File: config.mk
export PLATFORM = ihp-sg13g2
export DESIGN_NAME = chg_txt_fetch
export DESIGN_NICKNAME = d
export VERILOG_FILES = /design/src/rtl/chg_txt_fetch.sv
export SDC_FILE = /design/constraint.sdc
export NUM_CORES = 1
export LEC_CHECK = 0
export ABC_CLOCK_PERIOD_IN_PS = 2350
export BUFFER_PORTS_ARGS = -buffer_cell sg13g2_buf_4
export CAP_MARGIN = 0
export CORE_MARGIN = 20
export CORE_UTILIZATION = 30
export CTS_CLUSTER_DIAMETER = 80
export CTS_CLUSTER_SIZE = 4
export DETAILED_ROUTE_END_ITERATION = 8
export SLEW_MARGIN = 20
export SYNTH_ARGS = -nofsm -noshare
export SYNTH_HDL_FRONTEND = slang
export SYNTH_SLANG_ARGS = --single-unit
File: constraint.sdc
create_clock -name clock -period 2.35 [get_ports clock]
set_input_delay 0.47 -clock clock [delete_from_list [all_inputs] [get_ports clock]]
set_output_delay 0.47 -clock clock [all_outputs]
set_load 0.02 [all_outputs]
File: src/rtl/chg_txt_fetch.sv
// Change-list fetch sequencer: reads the entry count from change-SRAM word 0, then presents
// each {row, col, real, img} entry to the Y-update stage under a valid/done handshake.
module chg_txt_fetch #(
  parameter int unsigned ADDR_W      = 11,
  parameter int unsigned MAX_ENTRIES = 2047
) (
  input  logic              clock,
  input  logic              reset,
  input  logic              start,
  input  logic [79:0]       chg_readData,
  output logic [ADDR_W-1:0] chg_readAddr,
  output logic [15:0]       chg_row,
  output logic [15:0]       chg_col,
  output logic [23:0]       chg_real,
  output logic [23:0]       chg_img,
  output logic              chg_valid,
  input  logic              entry_done,
  output logic [ADDR_W-1:0] entry_index,
  output logic              seq_busy,
  output logic              seq_done
);

  typedef enum logic [2:0] {
    StIdle,
    StCntRd,
    StCntLatch,
    StEntRd,
    StEntLatch,
    StPresent,
    StFinish
  } state_e;

  state_e            state_q, state_d;
  logic [ADDR_W-1:0] count_q, count_d;
  logic [ADDR_W-1:0] idx_q, idx_d;
  logic [ADDR_W-1:0] index_q, index_d;
  logic [15:0]       row_q, row_d, col_q, col_d;
  logic [23:0]       real_q, real_d, img_q, img_d;
  logic              valid_q, valid_d;
  logic [ADDR_W-1:0] clamped_count;
  logic [ADDR_W-1:0] idx_inc;

  // Clamp before narrowing so an oversized count can never wrap the address range.
  always_comb begin
    if (32'(chg_readData[15:0]) > MAX_ENTRIES) begin
      clamped_count = ADDR_W'(MAX_ENTRIES);
    end else begin
      clamped_count = ADDR_W'(chg_readData[15:0]);
    end
  end

  assign idx_inc = idx_q + ADDR_W'(1);

  always_comb begin
    state_d      = state_q;
    count_d      = count_q;
    idx_d        = idx_q;
    index_d      = index_q;
    row_d        = row_q;
    col_d        = col_q;
    real_d       = real_q;
    img_d        = img_q;
    valid_d      = valid_q;
    chg_readAddr = '0;
    unique case (state_q)
      StIdle: begin
        if (start) begin
          idx_d   = '0;
          state_d = StCntRd;
        end
      end
      StCntRd: begin
        chg_readAddr = '0;
        state_d      = StCntLatch;
      end
      StCntLatch: begin
        count_d = clamped_count;
        state_d = (clamped_count == '0) ? StFinish : StEntRd;
      end
      StEntRd: begin
        chg_readAddr = idx_inc;
        state_d      = StEntLatch;
      end
      StEntLatch: begin
        row_d   = chg_readData[79:64];
        col_d   = chg_readData[63:48];
        real_d  = chg_readData[47:24];
        img_d   = chg_readData[23:0];
        index_d = idx_q;
        valid_d = 1'b1;
        state_d = StPresent;
      end
      StPresent: begin
        if (entry_done) begin
          valid_d = 1'b0;
          idx_d   = idx_inc;
          state_d = (idx_inc == count_q) ? StFinish : StEntRd;
        end
      end
      StFinish: state_d = StIdle;
      default:  state_d = StIdle;
    endcase
  end

  always_ff @(posedge clock or negedge reset) begin
    if (!reset) begin
      state_q <= StIdle;
      count_q <= '0;
      idx_q   <= '0;
      index_q <= '0;
      row_q   <= '0;
      col_q   <= '0;
      real_q  <= '0;
      img_q   <= '0;
      valid_q <= 1'b0;
    end else begin
      state_q <= state_d;
      count_q <= count_d;
      idx_q   <= idx_d;
      index_q <= index_d;
      row_q   <= row_d;
      col_q   <= col_d;
      real_q  <= real_d;
      img_q   <= img_d;
      valid_q <= valid_d;
    end
  end

  assign chg_row     = row_q;
  assign chg_col     = col_q;
  assign chg_real    = real_q;
  assign chg_img     = img_q;
  assign chg_valid   = valid_q;
  assign entry_index = index_q;
  assign seq_busy    = (state_q != StIdle);
  assign seq_done    = (state_q == StFinish);

endmodule

# --- Word level (Yosys, flattened, before mapping) ---
# Index checks and enable logic that the tools add are counted.
word_totals:
  latch_bits: 0
  romBits: 0
  memories: 0
  ff_bits: 117
  ramBits: 0
  word_cells: 40
op_classes:
  bitwise_logic: 0
  n_mux: 12
  order_cmp: 1
  n_shift: 0
  div: 0
  multipliers: 0
  eq_ne: 9
  add_sub_neg: 1
  n_reduce_logical: 8
ops:
  columns: ["cell", "count"]
  rows:
  - ["$mux 11", 4]
  - ["$pmux 11 s2", 1]
  - ["$pmux 3 s6", 1]
  - ["$gt 16x11->1 const B", 1]
  - ["$mux 3", 4]
  - ["$add 11x1->11 const B", 1]
  - ["$eq 11x11->1", 1]
  - ["$logic_not 11->1", 1]
  - ["$eq 3x3->1 const B", 3]
  - ["$eq 3x2->1 const B", 2]
  - ["$ne 2x2->1 const B", 2]
  - ["$reduce_and 2->1", 2]
  - ["$reduce_bool 2->1", 2]
  - ["$eq 3x1->1 const B", 1]
  - ["$logic_not 3->1", 1]
  - ["$reduce_and 3->1", 1]
  - ["$reduce_bool 3->1", 1]
  - ["$pmux 1 s2", 1]
  - ["$mux 1", 1]

# --- Longest topological paths before layout ---
# Gate-level depths: netlist of run 1.
logic_depth:
  depth_word: 5
  mapped_depth: 9

# --- Worst setup path after synthesis of run 1 ---
# OpenSTA, ideal clock, no wires.
synth_timing:
  path_kind: "reg2out"
  startpoint: "register idx_q[6]"
  endpoint: "output chg_readAddr[10]"
  t_required_ns: 1.880
  path_stages_with_launch: 9
  slack_ns: 0.818
  t_arrival_ns: 1.062
  cell_sequence: "dfrbpq_1 -> buf_16 -> and4_1 -> buf_4 -> and3_1 -> buf_8 -> nand2_1 -> xor2_1 -> nor2_1"
synth_via:
  elab_chain_len: 2
synth_lines:
  columns: ["item", "line_no", "text"]
  rows:
  - ["start, declared", "35", "logic [ADDR_W-1:0] idx_q, idx_d;"]
  - ["start signal, assigned", "119", "idx_q <= idx_d;"]
  - ["$add 11x1->11", "52", "assign idx_inc = idx_q + ADDR_W'(1);"]
  - ["$mux 11", "65", "unique case (state_q)"]
  - ["end, declared", "11", "output logic [ADDR_W-1:0] chg_readAddr,"]
# Every way passes these cells.

# --- Final worst setup path of run 1 ---
layout_timing:
  startpoint: "register idx_q[2]"
  endpoint: "output chg_readAddr[9]"
# Same word-level chain as after synthesis.

==> results of run 1 <==
per-stage QoR:
| step | setup slack, ps | total power [mW] | instance area, um2 | hold WS, ps |
|---|---|---|---|---|
| global route | 265.4 | 9.979 | 13840 | 261.2 |
| global placement | 750.1 | 6.740 | 12280 | 304.2 |
| floorplan | 818.2 | 5.479 | 9613 | 281.4 |
| CTS | 341.0 | 9.652 | 13840 | 265.6 |
| detailed placement | 690.6 | 6.799 | 12280 | 304.9 |
| finish | 362.1 | 9.558 | 13840 | 284.2 |
logic make-up (layout without fill, tap and decap cells):
logic type / count (synthesis) / after routing
buffers and inverters: 60 / 327
DFF: 117 / 117
AOI/OAI and AO/OA: 53 / 53
muxes: 96 / 96
and+or+nand+nor: 88 / 88
xor gates and xnor gates: 14 / 14
final cells by class:
type,instances,area [um2]
fill,1812,17210
sequential,117,5732
multi-input combinational,251,3290
timing repair buffer,241,3115
clock buffer,49,1504
inverter,26,141.5
clock inverter,11,59.88
cell usage after synthesis, types with 4 or more instances:
library cell,instances,area share
mux2_1,96,0.18
nand2b_1,6,0.0057
and2_1,5,0.0047
nor2_1,22,0.017
buf_2,12,0.011
o21ai_1,22,0.021
nand2_1,12,0.0091
dfrbpq_1,117,0.60
nor4_1,9,0.010
inv_1,26,0.015
nor2b_1,7,0.0066
a21oi_1,10,0.0094
a21o_1,5,0.0066
buf_8,6,0.015
xnor2_1,9,0.014
a22oi_1,13,0.015
xor2_1,5,0.0076
buf_1,13,0.0098
nand3_1,7,0.0066
or2_1,4,0.0038
worst min-delay path: stages:
cell     delay, ps
buf_4           70
inv_1           30
a22oi_1         40
per-layer routing:
metal	vias to the layer above	global-route usage
Metal4	0	0
Metal5	-	0
Metal3	29	0.1115
Metal2	1906	0.1468
Metal1	2105	-
sequential cells by signal, summed over array words and instances (netlist names):
name / cells
chg_real: 24
idx_q: 11
count_q: 11
chg_row: 16
chg_img: 24
entry_index: 11
chg_col: 16
state_q: 3
chg_valid: 1
power breakdown:
| group | internal, mW | switching, mW |
|---|---|---|
| Clock | 2.03 | 0.784 |
| Sequential | 3.77 | 0.313 |
| Combinational | 1.48 | 1.19 |
worst paths after layout:
check                                start         endpoint  slack (ps)  depth (start not counted)
max in group asynchronous            reset       count_q[0]        1390                          4
setup reg to reg                state_q[1]       chg_row[0]         740                          6
hold / removal             chg_readData[0]       count_q[0]         280                          3
hold reg to reg                  chg_valid        chg_valid         310                          2
min in group asynchronous            reset     chg_real[11]         470                          2
setup / recovery                  idx_q[2]  chg_readAddr[9]         360                          6
==> out/results.tsv, run 1 <==
stage	metric	value	unit
run_status	status	finished with violations	
run_status	failing checks	fanout limit	
route	Vias/cell	5.813	
global_route	GRT Total Usage	0.06372	
worst_setup_path	CP Max Fanout	8	
route	Avg WL per Cell	32.61	um
sta	RSZ-0062 raised after global routing	false	
synth	simple-gate share of the synthesized area	0.08381	
worst_setup_path	startpoint class of the critical path	register	
placed_design	number of port buffers	188	
synth	Compound-Gate Fraction of Synth Area	0.05601	
global_route	largest net degree at the start of global routing	17	
global_route	global-route wire length before repair	33970	um
cts	Worst-Skew Late Latency	360	ps
worst_setup_path	crit path cell chain	and4_2 -> and3_1 -> buf_1 -> xnor2_1 -> nor2_1 -> buf_4	
worst_setup_path	Crit Path Category	register to output pin	
synth	Post-Syn Area	9613	um2
final_layout	post-layout util	0.4458	
synth	Synth Flop Type	dfrbpq_1	
route	Routed Metal2 length	11740	um
sta	Final Max Tran Viols	0	
synth	sequential area share after synthesis	0.5963	
floorplanning	# rows	46	
placed_design	post-placement cell count	635	
worst_setup_path	CP required	1880	ps
cts	H-tree Lvls	5	
synth	Synth Warn #	1	
sta	Worst slew margin	0.8639	
floorplanning	Chip Width	219.0	um
route	Top Metal Used	Metal4	
final_layout	n_diodes	0	
synth	syn nets	512	
floorplanning	core area	31050	um2
final_layout	final net count	770	
cts	Root Driver	buf_8	
cts	CTS sink cnt	117	
pwr	worst vdd ir	4141	uV
sta	Tcrit/Tclk final	0.8459	
final_layout	Area Overhead vs Synth	44.00	%
sta	count of final hold-check violations	0	
sta	Final setup viols	0	
sta	max-fanout violation count	1	
sta	clk_skew	3.479	ps
final_layout	layout cell share with drive strength beyond 1	0.3453	
final_layout	most frequent cells in the layout	buf_4 (188), dfrbpq_1 (117), mux2_1 (96), buf_1 (52), inv_1 (37)	
placed_design	hpwl dp	18130	um
synth	number of cells produced by synthesis	428	
synth	largest family of logic cells by synthesized area	multiplexers	
sta	Max Freq	0.5030	GHz
cts	CTS Buf Count	49	
final_layout	final instance count without filler cells	695	
synth	xor-xnor portion of the synthesized cell area	0.02114	
cts	CTS tree	built	
cts	post-cts sizing count	0	
cts	Worst-path clk slew	20	ps
synth	post-synthesis mux area share	0.1812	
worst_setup_path	slowest stage delay, CP	260	ps
final_layout	commonest non-fill, non-tap cell in the layout	buf_4	
floorplanning	Ports	189	
worst_setup_path	Worst path slowest cell	dfrbpq_1	
worst_setup_path	worst path bufs/invs	2	
floorplanning	die footprint	47960	um2
global_route	number of global-route vias before repair	4509	
cts	Max Buffers Root-to-Sink	3	
floorplanning	tap cells	0	
route	DR pass1 iterations	4	
route	Post-route DRC	0	
min_path	HP Class	input pin to register	
synth	Synth Register Bits	117	
cts	postcts setup bufs	0	
global_route	grt total ovfl	0	
floorplanning	Die Y	219.0	um
sta	setup TNS	0	ps
route	DR iter-0 viols	149	
floorplanning	Initial Util	0.3096	
worst_setup_path	crit end category	output pin	
synth	count of cell types in the netlist	31	
route	Metal3 WL	10840	um
cts	cts hold-fix bufs	0	
route	Metal4 WL	94	um
global_route	initial antenna violation count	0	
synth	Synth Area per Inst	22.46	um2
route	Routed Wire Length	22670	um
worst_setup_path	delay-heaviest family, CP	simple AND/OR/NAND/NOR gates	
placed_design	routability cong.	0.6008	
route	post-route ant nets	0	
sta	Worst-Margin Slew	341.3	ps
pwr	Pwr Density	690.5	nW/um2
worst_setup_path	CP arrival	1520	ps
sta	Min Clock Period, post-route	1988	ps
flow_run	MaxCap Viol Count	0	
route	vias	4040	
pwr	leakage	1199	nW
Power figures use the tool's default switching activity.
==> inputs of run 2 (changes only) <==
--- a/config.mk
+++ b/config.mk
@@ -5,7 +5,7 @@
 export SDC_FILE = /design/constraint.sdc
 export NUM_CORES = 1
 export LEC_CHECK = 0
-export ABC_CLOCK_PERIOD_IN_PS = 2350
+export ABC_CLOCK_PERIOD_IN_PS = 1600
 export BUFFER_PORTS_ARGS = -buffer_cell sg13g2_buf_4
 export CAP_MARGIN = 0
 export CORE_MARGIN = 20
==> constraint.sdc (replaced) <==
create_clock -name clock -period 1.6 [get_ports clock]
set_input_delay 0.32 -clock clock [delete_from_list [all_inputs] [get_ports clock]]
set_output_delay 0.32 -clock clock [all_outputs]
set_load 0.02 [all_outputs]
==> run 2 against run 1 <==
Effect of this change: the run ends with fanout limit, setup timing unresolved; sequential share of layout area is 0.87 points lower; final area increased by 2.3%; wire length increased by 3.9%; sequential power is 47% higher; clock skew up 1.5 ps; cell count increased by 3.5%; largest power group unchanged.
==> out/results.tsv, run 2 (synthesized netlist as in run 1, its figures left out) <==
stage	metric	value	unit
flow_run	MaxCap Viol Count	0	
route	Routed Wire Length	23560	um
floorplanning	core area	31050	um2
worst_setup_path	startpoint class of the critical path	register	
run_status	failing checks	fanout limit, setup timing	
global_route	GRT Total Usage	0.06533	
sta	Worst-Margin Slew	340.2	ps
final_layout	post-layout util	0.4563	
min_path	worst hold path startpoint	chg_readData[5]	
cts	cts hold-fix bufs	0	
worst_setup_path	CP required	1280	ps
floorplanning	Initial Util	0.3096	
worst_setup_path	CP arrival	1300	ps
cts	Root Driver	buf_8	
global_route	largest net degree at the start of global routing	17	
final_layout	commonest non-fill, non-tap cell in the layout	buf_4	
sta	Final Max Tran Viols	0	
worst_setup_path	CP startpoint	idx_q[0]	
route	vias	4184	
global_route	global-route wire length before repair	34910	um
placed_design	number of port buffers	188	
sta	Final setup viols	1	
placed_design	hpwl dp	18590	um
cts	CTS sink cnt	117	
final_layout	layout cell share with drive strength beyond 1	0.3825	
sta	count of final hold-check violations	0	
cts	Worst-Skew Late Latency	360	ps
floorplanning	die footprint	47960	um2
run_status	status	finished with violations	
worst_setup_path	reg-to-reg slack, setup	100	ps
sta	max-fanout violation count	1	
pwr	Final Power	14.14	mW
worst_setup_path	crit end category	output pin	
global_route	grt total ovfl	0	
cts	CTS tree	built	
final_layout	fill count	1779	
floorplanning	tap cells	0	
sta	setup ws final	-18.21	ps
final_layout	final net count	794	
route	DR iter-0 viols	133	
floorplanning	Die Y	219.0	um
cts	Worst-path clk slew	20	ps
placed_design	routability cong.	0.6007	
route	Post-route DRC	0	
min_path	HP Class	input pin to register	
worst_setup_path	Crit Path Category	register to output pin	
final_layout	n_diodes	0	
cts	CTS Buf Count	49	
route	Avg WL per Cell	32.76	um
sta	Max Freq	0.6180	GHz
sta	clk_skew	4.930	ps
pwr	Pwr Density	998.1	nW/um2
sta	setup TNS	-18.21	ps
sta	Tcrit/Tclk final	1.011	
worst_setup_path	CP Max Fanout	3	
route	post-route ant nets	0	
route	Vias/cell	5.819	
sta	RSZ-0062 raised after global routing	true	
pwr	worst vdd ir	16850	uV
final_layout	most frequent cells in the layout	buf_4 (188), dfrbpq_1 (111), mux2_1 (96), buf_1 (60), buf_8 (38)	
route	DR pass1 iterations	4	
pwr	leakage	1189	nW
final_layout	Area Overhead vs Synth	47.38	%
sta	Min Clock Period, post-route	1618	ps
cts	Max Buffers Root-to-Sink	3	
worst_setup_path	worst r2r src	idx_q[0]	
floorplanning	# rows	46	
global_route	initial antenna violation count	0	
cts	H-tree Lvls	5	
global_route	number of global-route vias before repair	4556	
floorplanning	Chip Width	219.0	um
floorplanning	Ports	189	
sta	Worst slew margin	0.8643	
-- run 2: cell types whose count changed in the layout (fill, tap and decap cells not counted), sizes merged --
cell  previous run  this run
buf            290       314
-- run 2: path summary, 6_finish.rpt --
check	endpoint	cells after the start
worst max register to register	state_q[2]	8
worst min register to register	chg_valid	2
max in group asynchronous	entry_index[5]	3
worst min-delay path	count_q[5]	3
min in group asynchronous	chg_img[12]	1
worst max-delay path	chg_readAddr[10]	6
-- run 2: final cells by class --
class / instances / area [um2] / share of cell area
clock buffer: 49 / 1504 / 0.1062
inverter: 26 / 143.3 / 0.01012
timing repair buffer: 265 / 3391 / 0.2394
sequential: 117 / 5743 / 0.4054
multi-input combinational: 251 / 3326 / 0.2348
clock inverter: 11 / 59.88 / 0.004226
-- run 2: what timing repair did --
action                                  4_1_cts  5_1_grt
hold endpoints to repair                      0        0
gates cloned                                  0        0
gates resized for setup                      16       11
endpoints found under the setup margin       11        8
pin swaps                                     6        5
setup buffers                                11        9
-- run 2: per-layer routing --
| layer | GRT usage | share of wire | up-vias | wire [um] |
|---|---|---|---|---|
| Metal5 | 0 | 0 | - | 0 |
| Metal4 | 0.001010 | 0.015 | 0 | 348 |
| Metal3 | 0.1066 | 0.46 | 61 | 10720 |
| Metal2 | 0.1595 | 0.53 | 1970 | 12490 |
| Metal1 | - | - | 2153 | - |
-- run 2: critical path, cell delays in order, from the launching register on --
cell and delay (ps):
dfrbpq_2 190, and4_2 200, and3_2 180, nand2_2 60, xor2_1 100, nor2_1 80
buf_4 120
-- run 2: where the power goes --
part / switching [mW] / internal, mW / total, mW
clock: 1.16 / 2.98 / 4.14
sequential: 0.460 / 5.54 / 6.00
combinational: 1.77 / 2.24 / 4.01
-- run 2: metrics by stage --
step / cell area (um2) / hold slack [ps] / cells / setup WS (ps)
final: 14170 / 130.6 / 719 / -18.21
after global routing: 14170 / 100.4 / 719 / -86.91
after CTS: 14050 / 104.2 / 710 / -26.97
after detailed placement: 12350 / 305.9 / 639 / 123.9
after global placement: 12350 / 298.3 / 639 / 204.8
after floorplan: 9613 / 281.4 / 428 / 218.2
==> inputs of run 3 (changes only) <==
--- a/config.mk
+++ b/config.mk
@@ -5,7 +5,7 @@
 export SDC_FILE = /design/constraint.sdc
 export NUM_CORES = 1
 export LEC_CHECK = 0
-export ABC_CLOCK_PERIOD_IN_PS = 1600
+export ABC_CLOCK_PERIOD_IN_PS = 1500
 export BUFFER_PORTS_ARGS = -buffer_cell sg13g2_buf_4
 export CAP_MARGIN = 0
 export CORE_MARGIN = 20
==> constraint.sdc (replaced) <==
create_clock -name clock -period 1.5 [get_ports clock]
set_input_delay 0.3 -clock clock [delete_from_list [all_inputs] [get_ports clock]]
set_output_delay 0.3 -clock clock [all_outputs]
set_load 0.02 [all_outputs]
==> run 3 against run 2 <==
Effect of this change: global-route usage is essentially flat; clock skew is 2.9 ps higher; highest routed layer is now Metal5; the run still ends with fanout limit, setup timing unresolved; sequential cell count unchanged; largest power group unchanged.
==> out/results.tsv, run 3 (synthesized netlist as in run 1, its figures left out) <==
stage	metric	value	unit
run_status	status	finished with violations	
run_status	failing checks	fanout limit, setup timing	
global_route	GRT Total Usage	0.06559	
global_route	grt total ovfl	0	
route	Avg WL per Cell	32.03	um
sta	Worst slew margin	0.8158	
cts	Root Driver	buf_8	
global_route	global-route wire length before repair	34980	um
final_layout	final instance count without filler cells	731	
worst_setup_path	CP required	1200	ps
sta	count of final hold-check violations	0	
cts	CTS Buf Count	49	
floorplanning	Die Y	219.0	um
worst_setup_path	Worst path slowest cell	dfrbpq_2	
floorplanning	Ports	189	
floorplanning	Initial Util	0.3096	
final_layout	commonest non-fill, non-tap cell in the layout	buf_4	
cts	CTS tree	built	
floorplanning	# rows	46	
final_layout	fill count	1756	
flow_run	MaxCap Viol Count	0	
final_layout	n_diodes	0	
route	Routed Wire Length	23410	um
route	post-route ant nets	0	
pwr	Pwr Density	1052	nW/um2
sta	Max Freq	0.6324	GHz
pwr	leakage	1184	nW
sta	Tcrit/Tclk final	1.054	
worst_setup_path	delay-heaviest family, CP	simple AND/OR/NAND/NOR gates	
cts	Worst-Skew Late Latency	370	ps
final_layout	Area Overhead vs Synth	48.89	%
sta	setup ws final	-81.20	ps
global_route	initial antenna violation count	0	
route	vias	4219	
global_route	number of global-route vias before repair	4620	
floorplanning	core area	31050	um2
final_layout	most frequent cells in the layout	buf_4 (187), dfrbpq_1 (111), mux2_1 (96), buf_1 (72), buf_8 (41)	
cts	Max Buffers Root-to-Sink	3	
route	DR iter-0 viols	128	
placed_design	post-placement cell count	650	
final_layout	post-layout util	0.4610	
sta	max-fanout violation count	1	
cts	CTS sink cnt	117	
worst_setup_path	slowest stage delay, CP	190	ps
worst_setup_path	worst path bufs/invs	1	
worst_setup_path	CP arrival	1280	ps
route	Vias/cell	5.772	
floorplanning	Chip Width	219.0	um
sta	Worst-Margin Slew	462.0	ps
worst_setup_path	Crit Path Category	register to output pin	
placed_design	number of port buffers	188	
placed_design	placed cell area	12440	um2
sta	Min Clock Period, post-route	1581	ps
route	DR pass1 iterations	4	
floorplanning	tap cells	0	
placed_design	hpwl dp	18520	um
final_layout	final instance area	14310	um2
placed_design	routability cong.	0.5983	
worst_setup_path	crit path cell chain	and4_2 -> and3_2 -> nand2_2 -> xor2_1 -> nor2_1 -> buf_4	
route	Post-route DRC	0	
worst_setup_path	CP Max Fanout	3	
final_layout	layout cell share with drive strength beyond 1	0.3776	
final_layout	final net count	806	
sta	clk_skew	7.786	ps
sta	Final setup viols	5	
pwr	worst vdd ir	7845	uV
worst_setup_path	crit end category	output pin	
cts	H-tree Lvls	5	
worst_setup_path	startpoint class of the critical path	register	
final_layout	Multi-input gate area	3346	um2
sta	Final Max Tran Viols	0	
floorplanning	die footprint	47960	um2
global_route	largest net degree at the start of global routing	17	
sta	RSZ-0062 raised after global routing	true	
cts	Worst-path clk slew	20	ps
min_path	HP Class	input pin to register	
final_layout	register area	5743	um2
## run 3: changes by cell type in the layout (fill, tap and decap cells not counted), moves of 2 or more
| cell | change |
|---|---|
| nor4_2 | +2 |
| nor4_1 | -2 |
| buf_2 | -2 |
| buf_8 | +3 |
| buf_1 | +12 |
## run 3: stage by stage
step	TNS (ps)	setup slack, ps	power [mW]	hold slack (ps)
2_1_floorplan	0	124.1	8.584	281.4
3_3_place_gp	0	138.9	10.63	296.0
3_5_place_dp	0	97.86	10.72	299.1
4_1_cts	-427.8	-93.99	15.19	85.33
5_1_grt	-864.4	-156.5	15.72	58.56
6_report	-275.3	-81.20	15.06	109.0
## run 3: worst paths after layout
path / startpoint / end / slack [ps] / depth (start not counted)
setup / recovery: idx_q[7] / chg_readAddr[10] / -80 / 6
hold / removal: chg_readData[10] / count_q[10] / 110 / 3
setup reg to reg: idx_q[2] / state_q[2] / 50 / 8
hold reg to reg: chg_valid / chg_valid / 300 / 2
max in group asynchronous: reset / entry_index[6] / 830 / 3
min in group asynchronous: reset / chg_img[12] / 140 / 1
## run 3: worst min-delay path: cells and delay by family
family                 cells  cell delay [ps]
AOI/OAI and AO/OA          1               40
buffers and inverters      2               90
## run 3: final cells by class
| class | instances | area share |
|---|---|---|
| clock buffer | 49 | 0.1051 |
| clock inverter | 11 | 0.004184 |
| inverter | 26 | 0.01002 |
| multi-input combinational | 251 | 0.2338 |
| sequential | 117 | 0.4012 |
| timing repair buffer | 277 | 0.2457 |
## run 3: power by group
| group | switching (mW) | internal (mW) | total [mW] |
|---|---|---|---|
| clock | 1.23 | 3.18 | 4.41 |
| sequential | 0.475 | 5.91 | 6.38 |
| combinational | 1.87 | 2.40 | 4.27 |
| total | 3.58 | 11.5 | 15.1 |
## run 3: per-layer routing
layer	up-vias	wire (um)	part of all wire	GRT usage
Metal1	2179	-	-	-
Metal2	1948	12090	0.52	0.1585
Metal3	90	10810	0.46	0.1091
Metal4	2	505	0.022	0
Metal5	-	5	0.00021	0
## run 3: timing repair
item / 4_1_cts / 5_1_grt
setup buffers: 18 / 7
cloned: 0 / 0
pin swaps: 9 / 10
resized for setup: 16 / 20
hold endpoints to repair: 0 / 0
hold buffers: 0 / 0
setup endpoints to repair: 7 / 12
